$ cat src/rtl/ifetch_unit_pkg.sv
// Shared definitions for the instruction-fetch stage: state encodings and default
// PC/instruction geometry.
package ifetch_unit_pkg;

  localparam int unsigned IF_PC_W      = 10;
  localparam int unsigned IF_INSTR_W   = 32;
  localparam int unsigned IF_PC_STEP   = 4;
  localparam int unsigned IF_RESET_PC  = 0;
  localparam logic [IF_INSTR_W-1:0] IF_NOP = 32'h0000_0000;

  typedef enum logic [1:0] {
    IF_IDLE  = 2'd0,
    IF_FETCH = 2'd1,
    IF_HOLD  = 2'd2
  } if_state_e;

endpackage

$ cat src/rtl/ifetch_unit_skid.sv
// One-entry skid buffer: parks a fetched word and its PC while downstream stalls.
module ifetch_unit_skid
  import ifetch_unit_pkg::*;
#(
  parameter int unsigned DATA_W = IF_INSTR_W,
  parameter int unsigned PC_W   = IF_PC_W
) (
  input  logic              clk,
  input  logic              rst_n,
  input  logic              load_i,
  input  logic              clear_i,
  input  logic [DATA_W-1:0] data_i,
  input  logic [PC_W-1:0]   pc_i,
  output logic [DATA_W-1:0] data_o,
  output logic [PC_W-1:0]   pc_o,
  output logic              full_o
);

  logic [DATA_W-1:0] buf_q;
  logic [PC_W-1:0]   pc_q;
  logic              full_q;

  // Clear wins over load so a redirect always discards the parked word.
  always_ff @(posedge clk or negedge rst_n) begin
    if (!rst_n) begin
      buf_q  <= '0;
      pc_q   <= '0;
      full_q <= 1'b0;
    end else if (clear_i) begin
      full_q <= 1'b0;
    end else if (load_i) begin
      buf_q  <= data_i;
      pc_q   <= pc_i;
      full_q <= 1'b1;
    end
  end

  assign data_o = buf_q;
  assign pc_o   = pc_q;
  assign full_o = full_q;

endmodule

$ cat src/rtl/ifetch_unit.sv
// Instruction-fetch stage: owns the PC, issues instruction-memory requests and
// presents instruction/PC/flush to REG1, absorbing wait states, stalls and redirects.
module ifetch_unit
  import ifetch_unit_pkg::*;
#(
  parameter int unsigned     PC_W     = IF_PC_W,
  parameter logic [PC_W-1:0] RESET_PC = PC_W'(IF_RESET_PC),
  parameter int unsigned     PC_STEP  = IF_PC_STEP
) (
  input  logic                  clock,
  input  logic                  reset_n,
  output logic [PC_W-1:0]       oIM_addr,
  output logic                  oIM_enable,
  input  logic [IF_INSTR_W-1:0] iIM_data,
  input  logic                  iIM_ready,
  input  logic                  iIF_stall,
  input  logic                  iIF_redirect,
  input  logic [PC_W-1:0]       iIF_redirect_pc,
  output logic [IF_INSTR_W-1:0] oIF_instruction,
  output logic [PC_W-1:0]       oIF_current_pc,
  output logic                  oIF_valid,
  output logic                  oIF_flush_REG1
);

  if_state_e             state_q, state_d;
  logic [PC_W-1:0]       pc_q, pc_d;
  logic [IF_INSTR_W-1:0] instr_q, instr_d;
  logic [PC_W-1:0]       cur_pc_q, cur_pc_d;
  logic                  valid_q, valid_d;

  logic                  skid_load;
  logic                  skid_clear;
  logic [IF_INSTR_W-1:0] skid_data;
  logic [PC_W-1:0]       skid_pc;
  logic                  skid_full;

  ifetch_unit_skid #(
    .DATA_W (IF_INSTR_W),
    .PC_W   (PC_W)
  ) u_skid (
    .clk     (clock),
    .rst_n   (reset_n),
    .load_i  (skid_load),
    .clear_i (skid_clear),
    .data_i  (iIM_data),
    .pc_i    (pc_q),
    .data_o  (skid_data),
    .pc_o    (skid_pc),
    .full_o  (skid_full)
  );

  always_ff @(posedge clock or negedge reset_n) begin
    if (!reset_n) begin
      state_q  <= IF_IDLE;
      pc_q     <= RESET_PC;
      instr_q  <= IF_NOP;
      cur_pc_q <= '0;
      valid_q  <= 1'b0;
    end else begin
      state_q  <= state_d;
      pc_q     <= pc_d;
      instr_q  <= instr_d;
      cur_pc_q <= cur_pc_d;
      valid_q  <= valid_d;
    end
  end

  // Redirect overrides everything; otherwise stall freezes the presented outputs.
  always_comb begin
    state_d    = state_q;
    pc_d       = pc_q;
    instr_d    = instr_q;
    cur_pc_d   = cur_pc_q;
    valid_d    = valid_q;
    skid_load  = 1'b0;
    skid_clear = 1'b0;

    if (iIF_redirect) begin
      pc_d       = iIF_redirect_pc;
      valid_d    = 1'b0;
      skid_clear = 1'b1;
      state_d    = IF_FETCH;
    end else begin
      unique case (state_q)
        IF_IDLE: begin
          state_d = IF_FETCH;
        end
        IF_FETCH: begin
          if (iIM_ready) begin
            pc_d = pc_q + PC_W'(PC_STEP);
            if (iIF_stall) begin
              skid_load = 1'b1;
              state_d   = IF_HOLD;
            end else begin
              instr_d  = iIM_data;
              cur_pc_d = pc_q;
              valid_d  = 1'b1;
            end
          end else if (!iIF_stall) begin
            valid_d = 1'b0;
          end
        end
        IF_HOLD: begin
          if (!iIF_stall) begin
            if (skid_full) begin
              instr_d  = skid_data;
              cur_pc_d = skid_pc;
              valid_d  = 1'b1;
            end
            skid_clear = 1'b1;
            state_d    = IF_FETCH;
          end
        end
        default: begin
          state_d = IF_IDLE;
        end
      endcase
    end
  end

  assign oIM_enable      = (state_q == IF_FETCH);
  assign oIM_addr        = pc_q;
  assign oIF_instruction = instr_q;
  assign oIF_current_pc  = cur_pc_q;
  assign oIF_valid       = valid_q;
  assign oIF_flush_REG1  = ~valid_q;

endmodule

$ cat config.mk
export PLATFORM = ihp-sg13g2
export DESIGN_NAME = ifetch_unit
export DESIGN_NICKNAME = d
export VERILOG_FILES = /design/src/rtl/ifetch_unit_pkg.sv /design/src/rtl/ifetch_unit_skid.sv /design/src/rtl/ifetch_unit.sv
export SDC_FILE = /design/constraint.sdc
export NUM_CORES = 1
export LEC_CHECK = 0
export BUFFER_PORTS_ARGS = -buffer_cell sg13g2_buf_2
export CORE_AREA = 22 22 133 158
export DETAILED_ROUTE_END_ITERATION = 8
export DIE_AREA = 0 0 155 180
export GPL_ROUTABILITY_DRIVEN = 0
export PLACE_DENSITY_LB_ADDON = 0.12
export SLEW_MARGIN = 10
export SYNTH_ARGS = -nofsm -noshare
export SYNTH_HDL_FRONTEND = slang
export SYNTH_SLANG_ARGS = --single-unit
$ cat constraint.sdc
create_clock -name clock -period 3.65 [get_ports clock]
set_input_delay 0.9125 -clock clock [delete_from_list [all_inputs] [get_ports clock]]
set_output_delay 0.9125 -clock clock [all_outputs]
set_load 0.03 [all_outputs]
After elaboration in Yosys (flattened, before gate mapping)
Index checks and enable logic that the tools add are counted.
Widths: inputs -> output; s select.

storage, ports and cells
  register bits after elaboration = 98
  logic and storage cells = 68

operators by class
  bitwise gates (word level) = 3
  $add $sub $neg = 1
  equal/unequal tests = 11
  reductions and logical operators = 11
  multiplexer cells = 34

operator list
  kind                   count
  $mux 32                4
  $mux 10                7
  $pmux 32 s2            1
  $pmux 10 s2            1
  $mux 1                 15
  $add 10x3->10 const B  1
  $mux 2                 4
  $reduce_bool 2->1      4
  $ne 3x1->1 const B     2
  $ne 3x2->1 const B     2
  $pmux 2 s3             1
  $reduce_and 6->1       1
  $ne 2x1->1 const B     2
  $ne 2x2->1 const B     2
  $reduce_and 2->1       2
  $reduce_and 4->1       1
  $ne 3x3->1 const B     1
  $not 1->1              3
  $reduce_and 3->1       1
  $reduce_bool 3->1      1
  $eq 2x1->1 const B     1
  $eq 2x2->1 const B     1
  $logic_not 2->1        1
  $pmux 1 s2             1

Logic depth before layout (Yosys ltp)
Gate-level depths: netlist of run 1.

  word-level depth = 6
  gate-level depth with buffers = 6
  mapped depth without buffers = 5

Cells and area by module
Synthesis of run 1 repeated with hierarchy kept, for this count alone.

unflattened totals
  cell total of the unflattened synthesis = 308
  area, all modules = 8242.8 µm²

by module, submodules not included
  module            area an instance (µm²)  cells an instance  times used
  ifetch_unit       5138.3                  215                1
  ifetch_unit_skid  3104.4                  93                 1

Worst setup path after synthesis of run 1
Ideal clock, no wire load.

  path type = input port to flip-flop
  start = input port iIF_redirect
  end = register cur_pc_q[0], in the netlist oIF_current_pc[0]
  required time = 3.528 ns
  path slack = 1.923 ns
  data arrival time = 1.604 ns
  path buffers = 2
  library setup time = 0.122 ns
  stages on the path = 4
  cell sequence = buf_1 > nor3_2 > buf_8 > mux2_1

on the way
  word-level cells in the longest chain between the ends = 2

RTL lines
  item                               RTL line           text
  start, declared                    ifetch_unit.sv:17  input logic iIF_redirect,
  $not 1->1 (no source line)         -
  $reduce_and 6->1 (no source line)  -
  end signal, assigned               ifetch_unit.sv:63  cur_pc_q <= cur_pc_d;
  end, declared                      ifetch_unit.sv:28  logic [PC_W-1:0] cur_pc_q, cur_pc_d;

Every way passes these cells.
A chain may end at the register's enable or synchronous reset.

Worst setup path in the final report of run 1
  start = input port iIF_stall
  end = register instr_q[5], in the netlist oIF_instruction[5]

on the way
  word-level cells in the longest chain between the ends = 2

RTL lines
  item                                 RTL line           text
  start, declared                      ifetch_unit.sv:16  input logic iIF_stall,
  $ne 2x2->1 (no source line)          -
  $reduce_and 6->1 (no source line) *  -
  end signal, assigned                 ifetch_unit.sv:62  instr_q <= instr_d;
  end, declared                        ifetch_unit.sv:27  logic [IF_INSTR_W-1:0] instr_q, instr_d;

Every way passes the cells marked *; elsewhere a longest branch is shown, timed or not.

==> results.yml, run 1 <==
grt:
  grt.total_usage: 0.0697
  overflow: 0
  metal3_usage: 0.111
  antenna_found_initial: 0
  grt_busiest_layer: "Metal2"
  grt.metal2_usage: 0.175
  grt_max_degree: 17
  grt_pass1_vias: 3107
  grt_use_metal4: 0
  grt_pass1_wl_mm: 21.7
floorplan:
  initial_utilization: 0.542
  row_count: 35
  die-area_mm2: 0.0279
  io-pin-count: 102
  dieHeight_um: 180
  die_x_um: 155
  core_mm2: 0.0147
  taps: 0
power:
  vdd_ir_drop_max_uv: 3970
  clock_power_share: 0.207
  p_sw_frac: 0.203
  power_uw: 2920
  internal_power_uw: 2330
  power_density_mw_per_mm2: 311
  seq_power_share: 0.633
  p_leak_uw: 0.393
  switchingPower_uw: 594
  p_comb_frac: 0.160
logic_synthesis:
  synth-seq-area-share: 0.604
  avgSynthCellArea_um2: 25.9
  syn-instance-count: 307
  synthesis.area_mm2: 0.00795
  ys_ff_latch: 98
  synth_nets: 354
  ys.warnings.count: 1
  yosysUniqueCellTypes: 28
sta:
  timing.fmax_mhz: 501
  post-route-min-period_ns: 2.00
  worstMarginPinSlew_ns: 0.371
  fin_skew_ns: 0.00239
  period_share: 0.547
  setup_viol: 0
  drv_slew: 0
  grt_setup_unrepaired: "false"
  maxSlewHeadroom: 0.852
  tns_ns: 0
  fanout_violations: 1
  finalHoldViolCount: 0
critical_path:
  crit_fanout: 8
  end_kind: "flip-flop"
  arrival_ns: 2.21
  required_ns: 3.87
  r2r_slack_ns: 1.84
  path_class: "in -> reg"
  crit_path_start_kind: "input pin"
detailed_routing:
  drt-metal2-wl_mm: 7.74
  vias: 2710
  vias_per_cell: 5.90
  totalWireLength_mm: 14.1
  drt_iter0_markers: 130
  wl_metal4_um: 93
  wl_per_cell_um: 30.7
  detail_route.drc_violations: 0
  drt.antenna.violating_nets: 0
  drt_first_pass_iters: 4
  metal3WireLength_mm: 6.26
clock_network:
  cts.clk_slew.worst_paths_ns: 0.03
  cts_root_buf: "buf_4"
  htree_levels: 4
  clock-sinks: 98
  cts_hold_buf: 0
  cts_buffers: 17
  cts_max_path_buffers: 2
  insertion_delay_ns: 0.34
  tritoncts: "done"
  cts_resized: 0
  postCtsSetupBuffers: 0
run:
  max_cap_viol_count: 0
placement:
  dpl.hpwl_mm: 11.1
  place.port_buffers: 101
  dp_cells: 428
  placed_area_mm2: 0.00894
final_layout:
  fin_nets: 494
  final_common_cell: "mux2_1"
  seq_area_mm2: 0.00480
  drive_above_1_share: 0.272
  syn_to_final_growth_pct: 18.3
  nFillCells: 709
  layout_common_cells: "126 x mux2_1, 102 x buf_2, 98 x dfrbpq_1"
  stdcell_area_mm2: 0.00941
  fin_util: 0.641
  stdcell_count: 459
  diodes: 0
  multiInputGateArea_mm2: 0.00290
status:
  violations: "fanout limit"
  status: "finished with violations"
min_path:
  hp-class: "reg -> reg"
cell usage after synthesis, drive strengths merged:
master,count,area share
nand4,1,0.0014
xor2,2,0.0037
nand3b,2,0.0032
a21oi,3,0.0034
nand2,11,0.010
a22oi,2,0.0027
mux2,128,0.29
and3,1,0.0016
nor2b,1,0.0011
nor3,3,0.0043
nor4,2,0.0027
o21ai,12,0.014
buf,18,0.026
nand2b,3,0.0041
dfrbpq,98,0.60
nand3,2,0.0023
or2,1,0.0011
a21o,2,0.0032
nor2,3,0.0032
inv,6,0.0048
xnor2,6,0.011
state kept, by name (all words and copies together) (netlist names):
register / count
oIF_instruction: 32
u_skid.data_o: 32
oIF_current_pc: 10
oIM_addr: 10
u_skid.pc_o: 10
state_q: 2
oIF_valid: 1
u_skid.full_o: 1
area by class of cell:
type,instances,share of cell area
clock buffers,17,0.0417
multi-input cells,185,0.309
inverters,6,0.00405
clock inverters,14,0.00810
repair buffers,139,0.127
flip-flops and latches,98,0.510
logic make-up after synthesis:
logic type                count (synthesis)  synth area share
muxes                                   128             0.293
DFF                                      98             0.604
and+or+nand+nor                          30            0.0352
buffers and inverters                    24            0.0306
AOI/OAI and AO/OA                        19            0.0230
xor gates and xnor gates                  8            0.0146
per-stage QoR:
stage	hold WS, ns	worst slack, ns
final	0.316	1.65
after global placement	0.307	1.39
after floorplan	0.299	1.92
after CTS	0.319	1.66
after global routing	0.326	1.59
after detailed placement	0.309	1.32
path summary, 6_finish.rpt:
| kind | start | cells past startpoint | to |
|---|---|---|---|
| hold / removal | oIF_instruction[12] | 1 | oIF_instruction[12] |
| setup reg to reg | state_q[1] | 8 | oIF_instruction[5] |
| min in group asynchronous | reset_n | 2 | u_skid.data_o[2] |
| max in group asynchronous | reset_n | 4 | oIF_instruction[25] |
| setup / recovery | iIF_stall | 6 | oIF_instruction[5] |
| hold reg to reg | oIF_instruction[12] | 1 | oIF_instruction[12] |
per-layer routing:
layer | part of all wire | vias up
Metal1 | - | 1464
Metal2 | 0.55 | 1223
Metal3 | 0.44 | 23
Metal4 | 0.0066 | 0
Metal5 | 0 | -
worst max-delay path, stage by stage:
cell and delay (ns):
buf_2 0.08, buf_1 0.11, nor3_2 0.33, buf_1 0.27
buf_1 0.28, mux2_2 0.23
power by group through the flow:
stage          Sequential, uW  Clock [uW]  Combinational [uW]
3_3_place_gp             1860           0                 469
4_1_cts                  1850         620                 478
2_1_floorplan            1960           0                 185
6_report                 1850         605                 468
5_1_grt                  1870         653                 504
3_5_place_dp             1870           0                 476
Power figures use the tool's default switching activity.
==> run 2: changes to the inputs <==
Settings changed: CORE_AREA 22 22 133 158 to 22 22 140 166, DIE_AREA 0 0 155 180 to 0 0 162 188.
Clock period 3.65 ns to 1.8 ns, I/O delays scaled along.
==> results.yml, run 2 (synthesized netlist as in run 1, its figures left out) <==
final_layout:
  final_common_cell: "mux2_1"
  layout_common_cells: "126 x mux2_1, 106 x buf_2, 98 x dfrbpq_1"
  drive_above_1_share: 0.286
  syn_to_final_growth_pct: 24.1
  diodes: 0
  nFillCells: 827
  fin_nets: 500
  stdcell_area_mm2: 0.00986
  stdcell_count: 465
detailed_routing:
  metal3WireLength_mm: 6.45
  drt_iter0_markers: 75
  wl_per_cell_um: 30.5
  detail_route.drc_violations: 0
  vias: 2748
  drt-metal2-wl_mm: 7.68
  drt_first_pass_iters: 5
  totalWireLength_mm: 14.2
  wl_metal4_um: 38
  vias_per_cell: 5.91
  drt.antenna.violating_nets: 0
power:
  internal_power_uw: 5390
  vdd_ir_drop_max_uv: 9120
  power_density_mw_per_mm2: 680
  seq_power_share: 0.560
  clock_power_share: 0.299
  p_sw_frac: 0.196
  p_comb_frac: 0.142
  p_leak_uw: 0.487
  switchingPower_uw: 1320
critical_path:
  worstPathCellList: "buf_1, nand2b_2, inv_4, a22oi_1, nor3_2, buf_8, buf_1, mux2_1"
  arrival_ns: 1.56
  worstRegToRegCells: 8
  reg2reg_to: "oIF_instruction[23]"
  worst-path-buf-inv: 4
  required_ns: 1.97
  crit_path_frequent_cell: "buf_1"
  crit_path_start_kind: "flip-flop"
  r2r_slack_ns: 0.41
  end_kind: "flip-flop"
  slowest_delay_ns: 0.19
  cp_top_family: "buffers and inverters"
  crit_fanout: 7
  r2r-start: "state_q[1]"
  cp_slowest_cell: "mux2_1"
  path_class: "reg -> reg"
min_path:
  hp-start: "oIF_instruction[14]"
  holdPathEnd: "oIF_instruction[14]"
  hp-class: "reg -> reg"
  hold-path-cell-count: 1
clock_network:
  cts_root_buf: "buf_8"
  cts.clk_slew.worst_paths_ns: 0.03
  clock-sinks: 98
  cts_resized: 0
  cts_max_path_buffers: 2
  tritoncts: "done"
  cts_buffers: 17
  postCtsSetupBuffers: 0
  cts_hold_buf: 0
  htree_levels: 4
  insertion_delay_ns: 0.29
floorplan:
  die-area_mm2: 0.0305
  initial_utilization: 0.483
  core_mm2: 0.0164
  row_count: 37
  taps: 0
  dieHeight_um: 188
  die_x_um: 162
  io-pin-count: 102
sta:
  fin_skew_ns: 0.00221
  worstMarginPinSlew_ns: 0.245
  hold-worst-slack_ns: 0.314
  grt_setup_unrepaired: "false"
  drv_slew: 0
  setup_viol: 0
  setup_ws_ns: 0.412
  fanout_violations: 1
  timing.fmax_mhz: 720
  maxSlewHeadroom: 0.902
  finalHoldViolCount: 0
  period_share: 0.771
  post-route-min-period_ns: 1.39
  tns_ns: 0
placement:
  dp_cells: 434
  placed_area_mm2: 0.00904
  place_ws_ns: 0.332
  dpl.hpwl_mm: 11.1
  place.port_buffers: 101
grt:
  grt_pass1_vias: 3155
  grt.total_usage: 0.0656
  grt_pass1_wl_mm: 22.4
  grt_max_degree: 17
  overflow: 0
  antenna_found_initial: 0
run:
  max_cap_viol_count: 0
status:
  status: "finished with violations"
  violations: "fanout limit"
run 2: cell types whose count changed in the layout (fill, tap and decap cells not counted), sizes merged:
cell  previous run  this run
buf            156       162
run 2: layout make-up:
type / instances / area (um2) / share of cell area
sequential: 98 / 4800 / 0.487
multi-input combinational: 185 / 2900 / 0.295
timing repair buffer: 145 / 1290 / 0.131
clock buffer: 17 / 749 / 0.0760
clock inverter: 14 / 76.2 / 0.00773
inverter: 6 / 38.1 / 0.00386
run 2: how the worst max path moves through the flow:
stage                            start                  end  slack (ns)  depth (start not counted)
after floorplan           iIF_redirect    oIF_current_pc[0]        0.54                          4
after global placement       iIM_ready    u_skid.data_o[23]        0.37                          5
after detailed placement     iIM_ready  oIF_instruction[23]        0.33                          6
after CTS                   state_q[1]  oIF_instruction[31]        0.38                          8
after global routing        state_q[1]  oIF_instruction[21]        0.28                          8
final                       state_q[1]  oIF_instruction[23]        0.41                          8
run 2: power by group through the flow:
| stage | combinational [uW] | sequential, uW | clock, uW |
|---|---|---|---|
| CTS | 974 | 3760 | 2040 |
| global route | 1030 | 3800 | 2120 |
| finish | 950 | 3760 | 2000 |
| global placement | 956 | 3780 | 0 |
| detailed placement | 973 | 3780 | 0 |
| floorplan | 374 | 3970 | 0 |
run 2: worst register-to-register path, delay by kind of cell, from the launching register on:
family | cells | stage delay [ns]
buffers and inverters | 4 | 0.48
and+or+nand+nor | 2 | 0.33
muxes | 1 | 0.20
DFF | 1 | 0.18
AOI/OAI and AO/OA | 1 | 0.08
run 2: routing by layer:
layer	GRT usage	share of wire
Metal5	0	0
Metal4	0	0.0027
Metal3	0.109	0.46
Metal2	0.159	0.54
run 2: metrics by stage:
stage / utilization / power (uW)
final: 0.600 / 6710
after global routing: 0.600 / 6960
after CTS: 0.600 / 6770
after detailed placement: 0.549 / 4750
after global placement: 0.549 / 4730
after floorplan: - / 4350
